`src/rtl/mul_pkg.sv`:
```
// mul_pkg: shared multiplier widths, arbiter FSM states and defaults
package mul_pkg;
  localparam int WIDTH = 16;
  localparam bit FpuMultiplier = 1'b0;
  localparam int ARB_TIMEOUT_DEFAULT = 64;
  typedef enum logic [2:0] {IDLE, ISSUE, RUN, CAPTURE, RESP} arb_state_t;
endpackage

```
`src/rtl/mul_arbiter_if.sv`:
```
// mul_arbiter_if: requester-side request/response bundle of the multiplier arbiter
interface mul_arbiter_if #(
  parameter int NREQ = 2
);
  import mul_pkg::*;
  logic [NREQ-1:0] req_valid_i;
  logic [NREQ-1:0] req_ready_o;
  logic signed [WIDTH-1:0] req_a_i [NREQ];
  logic signed [WIDTH-1:0] req_b_i [NREQ];
  logic [NREQ-1:0] rsp_valid_o;
  logic [NREQ-1:0] rsp_ready_i;
  logic signed [2*WIDTH-1:0] rsp_product_o;
  logic signed [WIDTH-1:0] rsp_rounded_o;
  logic rsp_err_o;
  modport master (
    output req_valid_i, req_a_i, req_b_i, rsp_ready_i,
    input  req_ready_o, rsp_valid_o, rsp_product_o, rsp_rounded_o, rsp_err_o
  );
  modport slave (
    input  req_valid_i, req_a_i, req_b_i, rsp_ready_i,
    output req_ready_o, rsp_valid_o, rsp_product_o, rsp_rounded_o, rsp_err_o
  );
endinterface

```
`src/rtl/rr_arbiter.sv`:
```
// rr_arbiter: round-robin pick of the first request at or above ptr, with wrap-around
module rr_arbiter #(
  parameter int NREQ = 2,
  parameter int IDW = 1
) (
  input  logic [NREQ-1:0] req,
  input  logic [IDW-1:0]  ptr,
  output logic [NREQ-1:0] gnt,
  output logic [IDW-1:0]  gnt_id,
  output logic            any
);
  localparam logic [IDW:0] NR = (IDW+1)'(NREQ);
  logic [NREQ-1:0] rot;
  logic [IDW-1:0] off;
  logic [IDW:0] sum;
  assign rot = NREQ'({req, req} >> ptr);
  always_comb begin
    off = '0;
    for (int i = NREQ-1; i >= 0; i--) if (rot[i]) off = IDW'(i);
  end
  assign sum = {1'b0, ptr} + {1'b0, off};
  assign any = |req;
  assign gnt_id = sum >= NR ? IDW'(sum - NR) : sum[IDW-1:0];
  assign gnt = any ? NREQ'(1) << gnt_id : '0;
endmodule

```
`src/rtl/mul_arbiter.sv`:
```
// mul_arbiter: shares one external multiplier datapath among NREQ requesters with a watchdog
module mul_arbiter
  import mul_pkg::*;
#(
  parameter int NREQ = 2,
  parameter int TIMEOUT = ARB_TIMEOUT_DEFAULT
) (
  input  logic                      clk,
  input  logic                      rst_n,
  mul_arbiter_if.slave              bus,
  output logic                      mul_start_o,
  output logic signed [WIDTH-1:0]   mul_multiplicand_o,
  output logic signed [WIDTH-1:0]   mul_multiplier_o,
  input  logic signed [2*WIDTH-1:0] mul_product_i,
  input  logic signed [WIDTH-1:0]   mul_product_rounded_i,
  input  logic                      mul_done_i,
  output logic                      busy_o
);
  localparam int IDW = NREQ > 2 ? $clog2(NREQ) : 1;
  localparam int WDW = $clog2(TIMEOUT + 1);
  arb_state_t state;
  logic [IDW-1:0] rr_ptr, owner, gnt_id;
  logic [NREQ-1:0] gnt, rsp_valid;
  logic any;
  logic [WDW-1:0] wd;
  logic signed [WIDTH-1:0] op_a, op_b, rnd;
  logic signed [2*WIDTH-1:0] prod;
  logic err;
  rr_arbiter #(.NREQ(NREQ), .IDW(IDW)) u_rr (
    .req(bus.req_valid_i), .ptr(rr_ptr), .gnt(gnt), .gnt_id(gnt_id), .any(any)
  );
  // grant is visible only in IDLE and is forced low while reset is held
  assign bus.req_ready_o = (state == IDLE && rst_n) ? gnt : '0;
  assign bus.rsp_valid_o = rsp_valid;
  assign bus.rsp_product_o = prod;
  assign bus.rsp_rounded_o = rnd;
  assign bus.rsp_err_o = err;
  assign mul_multiplicand_o = op_a;
  assign mul_multiplier_o = op_b;
  assign busy_o = state != IDLE;
  always_ff @(posedge clk or negedge rst_n) begin
    if (!rst_n) begin
      state <= IDLE;
      rr_ptr <= '0;
      owner <= '0;
      op_a <= '0;
      op_b <= '0;
      wd <= '0;
      mul_start_o <= 1'b0;
      rsp_valid <= '0;
      prod <= '0;
      rnd <= '0;
      err <= 1'b0;
    end else begin
      mul_start_o <= 1'b0;
      case (state)
        IDLE: if (any) begin
          op_a <= bus.req_a_i[gnt_id];
          op_b <= bus.req_b_i[gnt_id];
          owner <= gnt_id;
          mul_start_o <= 1'b1;
          state <= ISSUE;
        end
        ISSUE: begin
          wd <= '0;
          state <= RUN;
        end
        // RUN begins the cycle after start, so TIMEOUT-2 here lands the response TIMEOUT cycles after start
        RUN: if (mul_done_i) state <= CAPTURE;
        else if (wd == WDW'(TIMEOUT - 2)) begin
          prod <= '0;
          rnd <= '0;
          err <= 1'b1;
          rsp_valid <= NREQ'(1) << owner;
          state <= RESP;
        end else wd <= wd + 1'b1;
        CAPTURE: begin
          prod <= FpuMultiplier ? '0 : mul_product_i;
          rnd <= FpuMultiplier ? mul_product_rounded_i : '0;
          err <= 1'b0;
          rsp_valid <= NREQ'(1) << owner;
          state <= RESP;
        end
        RESP: if (bus.rsp_ready_i[owner]) begin
          rsp_valid <= '0;
          err <= 1'b0;
          rr_ptr <= owner == IDW'(NREQ - 1) ? '0 : owner + 1'b1;
          state <= IDLE;
        end
        default: state <= IDLE;
      endcase
    end
  end
endmodule

```
`src/flat_wrapper.sv`:
```
// flat-port wrapper written by rule: the top's interface ports become plain ports
module mul_arbiter_flat import mul_pkg::*;
#(
  parameter int NREQ = 2,
  parameter int TIMEOUT = ARB_TIMEOUT_DEFAULT
)
  (clk, rst_n, mul_start_o, mul_multiplicand_o, mul_multiplier_o, mul_product_i, mul_product_rounded_i, mul_done_i, busy_o, bus_req_valid_i, bus_req_a_i, bus_req_b_i, bus_rsp_ready_i, bus_req_ready_o, bus_rsp_valid_o, bus_rsp_product_o, bus_rsp_rounded_o, bus_rsp_err_o);
  mul_arbiter_if #(.NREQ(NREQ)) bus_i ();
  input  logic clk;
  input  logic rst_n;
  output logic mul_start_o;
  output logic signed [WIDTH-1:0] mul_multiplicand_o;
  output logic signed [WIDTH-1:0] mul_multiplier_o;
  input  logic signed [2*WIDTH-1:0] mul_product_i;
  input  logic signed [WIDTH-1:0] mul_product_rounded_i;
  input  logic mul_done_i;
  output logic busy_o;
  input wire logic [$bits(bus_i.req_valid_i)-1:0] bus_req_valid_i;
  input wire logic [$bits(bus_i.req_a_i)-1:0] bus_req_a_i;
  input wire logic [$bits(bus_i.req_b_i)-1:0] bus_req_b_i;
  input wire logic [$bits(bus_i.rsp_ready_i)-1:0] bus_rsp_ready_i;
  output wire logic [$bits(bus_i.req_ready_o)-1:0] bus_req_ready_o;
  output wire logic [$bits(bus_i.rsp_valid_o)-1:0] bus_rsp_valid_o;
  output wire logic [$bits(bus_i.rsp_product_o)-1:0] bus_rsp_product_o;
  output wire logic [$bits(bus_i.rsp_rounded_o)-1:0] bus_rsp_rounded_o;
  output wire logic [$bits(bus_i.rsp_err_o)-1:0] bus_rsp_err_o;
  assign bus_i.req_valid_i = bus_req_valid_i;
  assign bus_i.req_a_i = {>>{bus_req_a_i}};
  assign bus_i.req_b_i = {>>{bus_req_b_i}};
  assign bus_i.rsp_ready_i = bus_rsp_ready_i;
  assign bus_req_ready_o = bus_i.req_ready_o;
  assign bus_rsp_valid_o = bus_i.rsp_valid_o;
  assign bus_rsp_product_o = bus_i.rsp_product_o;
  assign bus_rsp_rounded_o = bus_i.rsp_rounded_o;
  assign bus_rsp_err_o = bus_i.rsp_err_o;
  mul_arbiter #(.NREQ(NREQ), .TIMEOUT(TIMEOUT)) u_core (.clk(clk), .rst_n(rst_n), .bus(bus_i), .mul_start_o(mul_start_o), .mul_multiplicand_o(mul_multiplicand_o), .mul_multiplier_o(mul_multiplier_o), .mul_product_i(mul_product_i), .mul_product_rounded_i(mul_product_rounded_i), .mul_done_i(mul_done_i), .busy_o(busy_o));
endmodule
```
`config.mk`:
```
export PLATFORM = asap7
export DESIGN_NAME = mul_arbiter_flat
export DESIGN_NICKNAME = d
export VERILOG_FILES = /design/src/rtl/mul_pkg.sv /design/src/rtl/mul_arbiter_if.sv /design/src/rtl/rr_arbiter.sv /design/src/rtl/mul_arbiter.sv /design/src/flat_wrapper.sv
export SDC_FILE = /design/constraint.sdc
export NUM_CORES = 1
export LEC_CHECK = 0
export CORE_MARGIN = 0.75
export CORE_UTILIZATION = 60
export CORNER = WC
export DETAILED_ROUTE_END_ITERATION = 10
export DONT_BUFFER_PORTS = 1
export PLACE_DENSITY = 0.81
export SLEW_MARGIN = 20
export SYNTH_ARGS = -nofsm -noshare
export SYNTH_HDL_FRONTEND = slang
export SYNTH_SLANG_ARGS = --single-unit
export TNS_END_PERCENT = 1
```
`constraint.sdc`:
```
# times in ps, capacitances in fF
create_clock -name clk -period 884 [get_ports clk]
set_input_delay 44.2 -clock clk [delete_from_list [all_inputs] [get_ports clk]]
set_output_delay 44.2 -clock clk [all_outputs]
set_load 5 [all_outputs]
```
==> results.md, run 1 <==
- Overall routed net length: 1634 um
- WL per Instance: 1.990 um
- Async set or reset register ratio after synthesis: 100.0%
- Final period utilization: 67.76%
- Routed length on M2: 434 um
- CP arrival: 673 ps
- M3 wire length: 865 um
- Mapped Cells: ~430
- Mapped cell area: 60.11 sq um
- 1st-pass router iterations: 5
- Fillers: 325
- Post-synth cell types: 30
- Register area: 30.33 sq um
- Die Y-Extent: between 10 and 15 um
- Routed wl M4: ~220 um
- # Post-CTS Setup Buffers: 0
- CP Buf/Inv Count: 3
- Vias: 5415
- Initial Util: about three fifths
- Mean Syn Cell Area: about 0.14 sq um
- Worst min path class: primary input to register
- Top cell family by delay on the critical path: buffers and inverters
- Max-cap violations: 0
- # IOs: 206
- Layout cell share with drive strength beyond 1: between 40% and 50%
- Total CTS buffers: 9
- Placer Congestion: 0.5620
- Clk_skew: 12.82 ps
- Post-DP HPWL: about 800 um
- Largest net degree at the start of global routing: 81
- IR Drop Worst-Case VDD: 2.970 mV
- Register area share after synthesis: 50.45%
- Post-route minimum period: between 500 and 600 ps
- Core area: 97.10 sq um
- Max-slew violations: 0
- Die ar.: about 130 sq um
- Slew @ Worst Pin: 242.4 ps
- Synth Register Bits: 80
- CTS Buffer Depth: 2
- Row Count: 36
- Hold buffer count at cts: 117
- Final antenna diode count: 0
- Layout area overhead: 38.13%
- First-pass GRT wire length: 2061 um
- CP max stage delay: 141 ps
- Top FF cell, synth: DFFASRHQNx1
- Fin Setup TNS: 0 ps
- Status: completed
- Final hold vios: 0
- Vias in the first global route: 4425
- Synth warnings: 1
- Utilization after layout: a little under nine tenths
- Crit-path most repeated cell: BUFx2
- H-tree Lvls: 3
- Worst setup EP type: register
- Drt initial violations: 186
- Number of remaining DRC errors: 0
- Antenna Nets Post-Route: 0
- Leakage power: 765.3 nW
- Worst setup SP type: register
- RSZ-0062 raised after global routing: no
- Reg2reg setup slack: 285 ps
- TritonCTS Sinks: 80
- CP max-delay cell: BUFx2
- Vias/cell: roughly 6.6
- Final setup viols: 0
- Fmax: 1.669 GHz
- CP required: approximately 960 ps
- Multi-input logic area: 21.01 sq um
- Pwr Total: 0.0005051 W
- Global route total overflow: 0
- Critical path class: register to register
- Reg clk slew, reported paths: just over 70 ps
- P per Cell Area: 6083 nW/um^2
- All-Layer GR Usage: 11.69%
- Max_slew headroom: 24.26%
- CP Cell Sequence: MAJx2, BUFx2, NAND2x1, OA211x2, BUFx2, AOI21x1, BUFx2
- CTS tree: done
- CTS root buffer: BUFx2
- Worst-path fanout max: 38
- Die Span X: 11.51 um
- # port buffers: 0
- Worst skew pair latency: 103 ps
- Post-layout net count: about 860
per-stage QoR:
step	hold WS (ps)	cell area, sq um	std cells	setup WS, ps
final	7.664	83.03	821	285.0
after floorplan	15.95	64.22	520	489.9
after global placement	17.71	63.07	557	376.5
after detailed placement	17.49	63.07	557	367.2
after global routing	2.761	83.03	821	272.8
after CTS	-41.01	73.48	690	310.5
flip-flops by register name, indices dropped and copies added (netlist names):
signal / flops
u_core.mul_multiplier_o: 16
u_core.owner: 1
u_core.state: 3
u_core.bus.rsp_err_o: 1
u_core.bus.rsp_product_o: 32
u_core.wd: 7
u_core.bus.rsp_valid_o: 2
u_core.rr_ptr: 1
u_core.mul_start_o: 1
u_core.mul_multiplicand_o: 16
final timing paths:
check                                      from                             to  cells past startpoint
max in group asynchronous                 rst_n    u_core.mul_multiplier_o[11]                      4
setup reg to reg                  u_core.rr_ptr    u_core.mul_multiplier_o[11]                      7
hold / removal                mul_product_i[13]   u_core.bus.rsp_product_o[13]                      4
min in group asynchronous                 rst_n  u_core.mul_multiplicand_o[11]                      4
setup / recovery                  u_core.rr_ptr    u_core.mul_multiplier_o[11]                      7
hold reg to reg            u_core.bus.rsp_err_o           u_core.bus.rsp_err_o                      1
cell families after synthesis:
group                    share of synthesized area [%]
adder cells (fa/ha/maj)                         0.2183
flip-flops                                       50.45
AO/OA/AOI/OAI                                    24.84
other                                           0.1455
buffers and inverters                            14.48
AND/OR/NAND/NOR                                  9.871
cell usage in the layout, fill, tap and decap left out, types with 2 or more instances in the layout:
cell         instances
AO21x1               8
INVx4                3
BUFx8                2
BUFx2              257
TIEHIx1             80
AO221x2              2
OAI21x1              2
OA211x2             34
INVx5                2
OR3x1                4
AO221x1              2
DFFASRHQNx1         80
AO22x1               7
INVx1              117
NAND2x1             38
AOI21x1             32
NOR2x1               4
AND2x2               5
OAI22x1              3
TIELOx1             16
OR4x1                3
AND3x1              12
AO22x2              26
synth_stat cells (2+ instances only):
library cell / instances / area [sq um]
AO22x2: 26 / 3.791
OR3x1: 4 / 0.3499
AO21x1: 9 / 0.7873
AO221x2: 2 / 0.3208
OA211x2: 34 / 3.966
NOR2x1: 4 / 0.3499
AO221x1: 2 / 0.2916
BUFx3: 3 / 0.2624
AOI21x1: 32 / 3.732
DFFASRHQNx1: 80 / 30.33
BUFx2: 30 / 2.187
AO22x1: 7 / 0.9185
AND2x2: 5 / 0.4374
NAND2x1: 38 / 3.324
BUFx12f: 3 / 0.7873
OR4x1: 3 / 0.3062
AND3x1: 12 / 1.050
OAI22x1: 3 / 0.4374
OAI21x1: 2 / 0.2333
INVx1: 117 / 5.118
per-layer routing:
layer | vias up | track usage [%] | part of all wire, %
M1 | 1890 | - | -
M2 | 2816 | 24.06 | 27
M3 | 582 | 24.28 | 53
M4 | 127 | 4.217 | 13
M5 | 0 | 4.992 | 7.2
M6 | 0 | 0 | 0
M7 | - | 0 | 0
worst min-delay path: stages:
cell and delay (ps):
BUFx2 23, BUFx2 26, AO22x1 27, BUFx2 28
power breakdown:
part	switching (W)	leakage (nW)	total (W)	internal, W
Sequential	0.0000266	191	0.000166	0.000139
Combinational	0.000171	551	0.000291	0.000120
Clock	0.0000326	23.1	0.0000482	0.0000156
layout make-up:
cell class                      instances  share of cell area [%]
Clock inverter                          6                  0.9833
Sequential cell                        80                   36.52
Tap cell                               72                   2.529
Tie cell                               96                   5.057
Clock buffer                           10                   1.036
Timing Repair Buffer                  251                   22.30
Inverter                              118                   6.269
Multi-Input combinational cell        188                   25.30
Power figures use the tool's default switching activity.
==> run 2, diff against run 1 <==
CORE_UTILIZATION = 57   (was 60)
clock period = 520 ps   (was 884 ps; I/O delays follow)
==> run 2 against run 1 <==
Effect of this change: the flow now finishes with violations (negative hold slack); clock-buffer cell count is 1 higher; clock skew is 1.1 ps lower; core utilization down 3.1 points; worst setup slack lost 270 ps; cell count rose by 2.6%; sequential share of layout area down 0.63 points; critical path depth shrank 3; power increased by 72%; die area grew 4.6%.
==> results.md, run 2 (same netlist as run 1, synthesis figures left out) <==
- Max reg flops: 32 (unchanged)
- CTS Buffer Depth: 2 (unchanged)
- Number of remaining DRC errors: 0 (unchanged)
- Register area: 30.33 sq um (unchanged)
- Routed length on M2: 454 um (was 434 um)
- Worst min path class: primary input to register (unchanged)
- Fillers: 334 (was 325)
- Post-DP HPWL: 821.6 um (was 816.8 um)
- Worst Hold End: u_core.bus.rsp_product_o[29] (was u_core.bus.rsp_product_o[13])
- Total CTS buffers: 9 (unchanged)
- Max-slew violations: 0 (unchanged)
- Commonest cells after routing, fill and taps aside: BUFx2, INVx1, DFFASRHQNx1, TIEHIx1, NAND2x1 (unchanged)
- CP required: 494 ps (was 958 ps)
- Worst setup EP type: output pin (was register)
- Dpl cells: 561 (was 557)
- Hold_sp: mul_product_i[29] (was mul_product_i[13])
- Post-route minimum period: about 510 ps
- Overall routed net length: 1690 um (was 1634 um)
- Layout area overhead: 40.55% (was 38.13%)
- Final hold vios: 28 (was 0)
- Final antenna diode count: 0 (unchanged)
- IR Drop Worst-Case VDD: 6.166 mV (was 2.970 mV)
- Global route total overflow: 0 (unchanged)
- TritonCTS Sinks: 80 (unchanged)
- Reg power frac: 32.3% (was 32.8%)
- Multi-input logic area: 21.02 sq um (was 21.01 sq um)
- Final setup viols: 0 (unchanged)
- Worst-case reg-to-reg path depth: 6 (was 7)
- Final period utilization: 97.79%
- CTS tree: done (unchanged)
- Slack of the critical path: 11.48 ps (was 285.0 ps)
- Vias in the first global route: 4395 (was 4425)
- Worst-path fanout max: 35 (was 38)
- Row Count: 37 (was 36)
- Slew @ Worst Pin: 174.6 ps (was 242.4 ps)
- Sw Ratio: 45.25% (was 45.55%)
- Finished Cell Area: 84.49 sq um (was 83.03 sq um)
- Failing checks: negative hold slack
- Fin cells: 842 (was 821)
- Initial Util: 58.65% (was 61.91%)
- Fmax: 1.967 GHz
- Placed cell areas: 63.44 sq um (was 63.07 sq um)
- # port buffers: 0 (unchanged)
- Worst hold margin: -32.93 ps (was 7.664 ps)
- Vias/cell: 6.555 (was 6.596)
- CTS root buffer: BUFx2 (unchanged)
- Clk_skew: 11.73 ps (was 12.82 ps)
- Die ar.: 138.5 sq um (was 132.5 sq um)
- CP arrival: 483 ps (was 673 ps)
- First-pass GRT wire length: 2005 um (was 2061 um)
- Worst skew pair latency: 103 ps (about the same)
- Antenna Nets Post-Route: 0 (unchanged)
- Worst R2R End: u_core.bus.rsp_product_o[13] (was u_core.mul_multiplier_o[11])
- Layout cell share with drive strength beyond 1: 46.61% (was 45.26%)
- Reg clk slew, reported paths: 69 ps (was 72 ps)
- Drt initial violations: 182 (was 186)
- 1st-pass router iterations: 4 (was 5)
- All-Layer GR Usage: 11.29% (was 11.69%)
- Vias: 5519 (was 5415)
- Status: complete, but fails checks (was completed)
- Max_slew headroom: 45.44% (was 24.26%)
- Clock Power Share: 9.6% (about the same)
- Placer Congestion: 0.5470 (was 0.5620)
- Internal: 0.0004752 W (was 0.0002742 W)
- Max-cap violations: 0 (unchanged)
- Leakage power: 792.3 nW (was 765.3 nW)
- Commonest non-fill, non-tap cell in the layout: BUFx2 (unchanged)
- Comb pwr share: 58.0% (was 57.7%)
- Critical path class: register to output pin (was register to register)
- M3 wire length: 885 um (was 865 um)
- Sw power: 0.0003934 W (was 0.0002301 W)
- Fin Setup TNS: 0 ps (unchanged)
- Core area: 102.5 sq um (was 97.10 sq um)
- # IOs: 206 (unchanged)
- Worst setup SP type: register (unchanged)
- Largest net degree at the start of global routing: 81 (unchanged)
- Hold path depth: 3 (was 4)
- WL per Instance: 2.007 um (was 1.990 um)
- RR Startpoint: u_core.wd[2] (was u_core.rr_ptr)
- Die Span X: 11.77 um (was 11.51 um)
- H-tree Lvls: 3 (unchanged)
- Setup Slack @ Placement: 84.77 ps (was 367.2 ps)
- Die Y-Extent: 11.77 um (was 11.51 um)
- P per Cell Area: 10290 nW/um^2 (was 6083 nW/um^2)
- Reg2reg setup slack: 46 ps (was 285 ps)
- Post-layout net count: 882 (was 863)
- Routed wl M4: 236 um (was 217 um)
run 2: power groups by stage:
stage / Clock (W) / Sequential (W) / Combinational (W)
global placement: 0 / 0.000280 / 0.000349
CTS: 0.0000824 / 0.000277 / 0.000425
global route: 0.0000876 / 0.000284 / 0.000521
detailed placement: 0 / 0.000281 / 0.000353
floorplan: 0 / 0.000274 / 0.000346
finish: 0.0000836 / 0.000281 / 0.000505
run 2: what timing repair did:
action / CTS / global route
hold endpoints to repair: 155 / 70
hold buffers: 119 / 142
endpoints found under the setup margin: 0 / 1
setup buffers: 0 / 4
run 2: how the worst max path moves through the flow:
stage                            to  slack [ps]       startpoint
2_1_floorplan          u_core.wd[2]         126  u_core.state[1]
3_3_place_gp   u_core.bus.rsp_err_o          96     u_core.wd[2]
3_5_place_dp           u_core.wd[2]          85  u_core.state[1]
4_1_cts          bus_req_ready_o[1]           5  u_core.state[2]
5_1_grt          bus_req_ready_o[1]          -3  u_core.state[2]
6_report         bus_req_ready_o[1]          11  u_core.state[2]
run 2: layer usage:
| layer | share of wire [%] | vias to the layer above | track usage (%) |
|---|---|---|---|
| M4 | 14 | 150 | 4.416 |
| M6 | 0 | 0 | 0 |
| M7 | 0 | - | 0 |
| M5 | 6.7 | 0 | 4.550 |
| M2 | 27 | 2846 | 22.78 |
| M3 | 52 | 595 | 23.81 |
| M1 | - | 1928 | - |
run 2: worst max-delay path: stages (launching register included):
cell and delay, ps:
DFFASRHQNx1 132, AND3x1 72, OAI21x1 39, INVx4 51
AND3x1 82
run 2: area by class of cell:
type                            instances  area share [%]
Sequential cell                        80           35.89
Timing Repair Buffer                  270           23.74
Multi-Input combinational cell        188           24.88
Clock inverter                          5          0.5349
Inverter                              118           6.160
Tap cell                               74           2.554
Clock buffer                           11           1.260
Tie cell                               96           4.970
run 2: stage by stage:
step                      power (W)  hold slack [ps]  util (%)
after global routing      0.0008933           -41.59     82.43
final                     0.0008693           -32.93     82.43
after detailed placement  0.0006345           -1.040     61.89
after global placement    0.0006295          -0.4134     61.89
after floorplan           0.0006199           -2.248         -
after CTS                 0.0007840           -57.55     72.03
==> run 3, diff against run 2 <==
CORE_MARGIN = 3   (was 0.75)
==> run 3 against run 2 <==
Effect of this change: the flow still finishes with violations (negative hold slack); routed wire length up 23%; worst hold slack worse by 1.7 ps; final area down 0.64%; core utilization down 0.093 points; clock-buffer cell count down 2; critical endpoint unchanged; largest power group unchanged.
==> results.md, run 3 (same netlist as run 1, synthesis figures left out) <==
- Number of remaining DRC errors: 0 (unchanged)
- Die Y-Extent: 16.27 um (was 11.77 um)
- Drt initial violations: 212 (was 182)
- TritonCTS Sinks: 80 (unchanged)
- All-Layer GR Usage: 7.582% (was 11.29%)
- Register area: 30.33 sq um (unchanged)
- # port buffers: 0 (unchanged)
- Multi-input logic area: 21.01 sq um (was 21.02 sq um)
- Fin cells: 838 (was 842)
- Overall routed net length: 2081 um (was 1690 um)
- Slack of the critical path: 18.47 ps (was 11.48 ps)
- Vias/cell: 6.511 (was 6.555)
- Post-route minimum period: 501.5 ps (was 508.5 ps)
- Die ar.: 264.7 sq um (was 138.5 sq um)
- Hold_sp: mul_product_i[19] (was mul_product_i[29])
- Top Usage Layer GRT: M3 (unchanged)
- Top cell family by delay on the critical path: buffers and inverters (was simple AND/OR/NAND/NOR gates)
- CP Cell Sequence: MAJx2, BUFx5, INVx1, AND3x1 (was AND3x1, OAI21x1, INVx4, AND3x1)
- Commonest non-fill, non-tap cell in the layout: BUFx2 (unchanged)
- Max reg flops: 32 (unchanged)
- Max-cap violations: 0 (unchanged)
- Worst setup EP type: output pin (unchanged)
- CP max stage delay: 112 ps (was 132 ps)
- Worst setup SP type: register (unchanged)
- Critical path class: register to output pin (unchanged)
- Core area: 102.0 sq um (was 102.5 sq um)
- Total CTS buffers: 9 (unchanged)
- Final antenna diode count: 0 (unchanged)
- Setup Slack @ Placement: 87.16 ps (was 84.77 ps)
- Grt M3 use: 13.33% (was 23.81%)
- Failing checks: negative hold slack (unchanged)
- Placer Congestion: 0.5362 (was 0.5470)
- Clk_skew: 14.09 ps (was 11.73 ps)
- GR Util M4: 6.689% (was 4.416%)
- Fmax: 1.994 GHz (was 1.967 GHz)
- Worst skew pair latency: 104 ps (was 103 ps)
- CP arrival: 476 ps (was 483 ps)
- CTS root buffer: BUFx2 (unchanged)
- Crit path from: u_core.rr_ptr (was u_core.state[2])
- Post-layout net count: 878 (was 882)
- CP Buf/Inv Count: 2 (was 1)
- Post-DP HPWL: 1266 um (was 821.6 um)
- IR Drop Worst-Case VDD: 4.914 mV (was 6.166 mV)
- Global route total overflow: 0 (unchanged)
- First-pass GRT wire length: 2483 um (was 2005 um)
- CP max-delay cell: DFFASRHQNx1 (unchanged)
- WL per Instance: 2.483 um (was 2.007 um)
- CTS tree: done (unchanged)
- Final hold vios: 33 (was 28)
- Dpl cells: 561 (unchanged)
- Die Span X: 16.27 um (was 11.77 um)
- Fillers: 361 (was 334)
- H-tree Lvls: 3 (unchanged)
- Reg clk slew, reported paths: 71 ps (was 69 ps)
- Worst-path fanout max: 66 (was 35)
- CTS Buffer Depth: 2 (unchanged)
- Final setup viols: 0 (unchanged)
- Fin Setup TNS: 0 ps (unchanged)
- Slew @ Worst Pin: 191.3 ps (was 174.6 ps)
- M2 usage: 12.52% (was 22.78%)
- Commonest cells after routing, fill and taps aside: BUFx2, INVx1, DFFASRHQNx1, TIEHIx1, NAND2x1 (unchanged)
- Worst hold margin: -34.60 ps (was -32.93 ps)
- # IOs: 206 (unchanged)
- Vias in the first global route: 4439 (was 4395)
- Antenna Nets Post-Route: 0 (unchanged)
- Vias: 5456 (was 5519)
- Layout cell share with drive strength beyond 1: 46.34% (was 46.61%)
- Layout area overhead: 39.66% (was 40.55%)
- P per Cell Area: 10280 nW/um^2 (was 10290 nW/um^2)
- Max-slew violations: 0 (unchanged)
- Max_slew headroom: 40.22% (was 45.44%)
- Status: complete, but fails checks (unchanged)
- Initial Util: 58.96% (was 58.65%)
- CP required: 494 ps (about the same)
- Largest net degree at the start of global routing: 81 (unchanged)
- Row Count: 37 (unchanged)
- Final period utilization: 96.45% (was 97.79%)
- Leakage power: 781.2 nW (was 792.3 nW)
- 1st-pass router iterations: 4 (unchanged)
- Worst min path class: primary input to register (unchanged)
- RR Startpoint: u_core.wd[2] (unchanged)
[run 3: cell count changes in the layout (fill, tap and decap cells not counted), sizes merged]
cell and delta:
INV +2, BUF -6
[run 3: power by group]
part           internal, W  leakage, nW   total, W  switching (W)
Combinational     0.000207          570   0.000507       0.000300
Sequential        0.000236          191   0.000279      0.0000433
Clock            0.0000207         20.2  0.0000760      0.0000553
[run 3: worst reg2reg max path, stage delays in order (launching register included)]
cell and delay [ps]:
DFFASRHQNx1 133, OR4x1 71, OR4x1 60, AO21x2 71, BUFx6f 59, AO22x2 51
BUFx2 32
[run 3: worst paths after layout]
kind                                                end  slack, ps  cells past startpoint
max reg2reg                u_core.bus.rsp_product_o[24]         38                      6
max in group asynchronous                  u_core.wd[6]        441                      4
min in group asynchronous               u_core.state[1]         15                      4
max                                  bus_req_ready_o[1]         18                      4
min reg2reg                   u_core.bus.rsp_valid_o[1]         73                      1
min                        u_core.bus.rsp_product_o[19]        -35                      3
[run 3: metal layers]
layer | wire (um) | vias to the layer above
M5 | 216 | 0
M7 | 0 | -
M4 | 379 | 132
M2 | 506 | 2837
M1 | - | 1920
M3 | 978 | 567
M6 | 0 | 0
[run 3: final cells by class]
type / instances / share of cell area, %
repair buffers: 266 / 23.48
clock buffers: 9 / 0.7815
multi-input cells: 188 / 25.03
tie cells: 96 / 5.002
clock inverters: 7 / 0.8163
inverters: 118 / 6.200
flip-flops and latches: 80 / 36.12
well taps: 74 / 2.570
[run 3: what timing repair did]
item	4_1_cts	5_1_grt
hold buffers	119	140
gates cloned	0	0
endpoints found under the setup margin	1	1
setup buffers	1	1
hold endpoints to repair	155	67
[run 3: through the flow]
| stage | hold slack, ps | util (%) | total power, W | area, sq um |
|---|---|---|---|---|
| after floorplan | -2.248 | - | 0.0006199 | 64.22 |
| after global placement | 1.877 | 62.16 | 0.0006385 | 63.38 |
| after detailed placement | 1.763 | 62.16 | 0.0006446 | 63.38 |
| after CTS | -60.23 | 72.26 | 0.0007875 | 73.67 |
| after global routing | -43.80 | 82.34 | 0.0008911 | 83.95 |
| final | -34.60 | 82.34 | 0.0008627 | 83.95 |
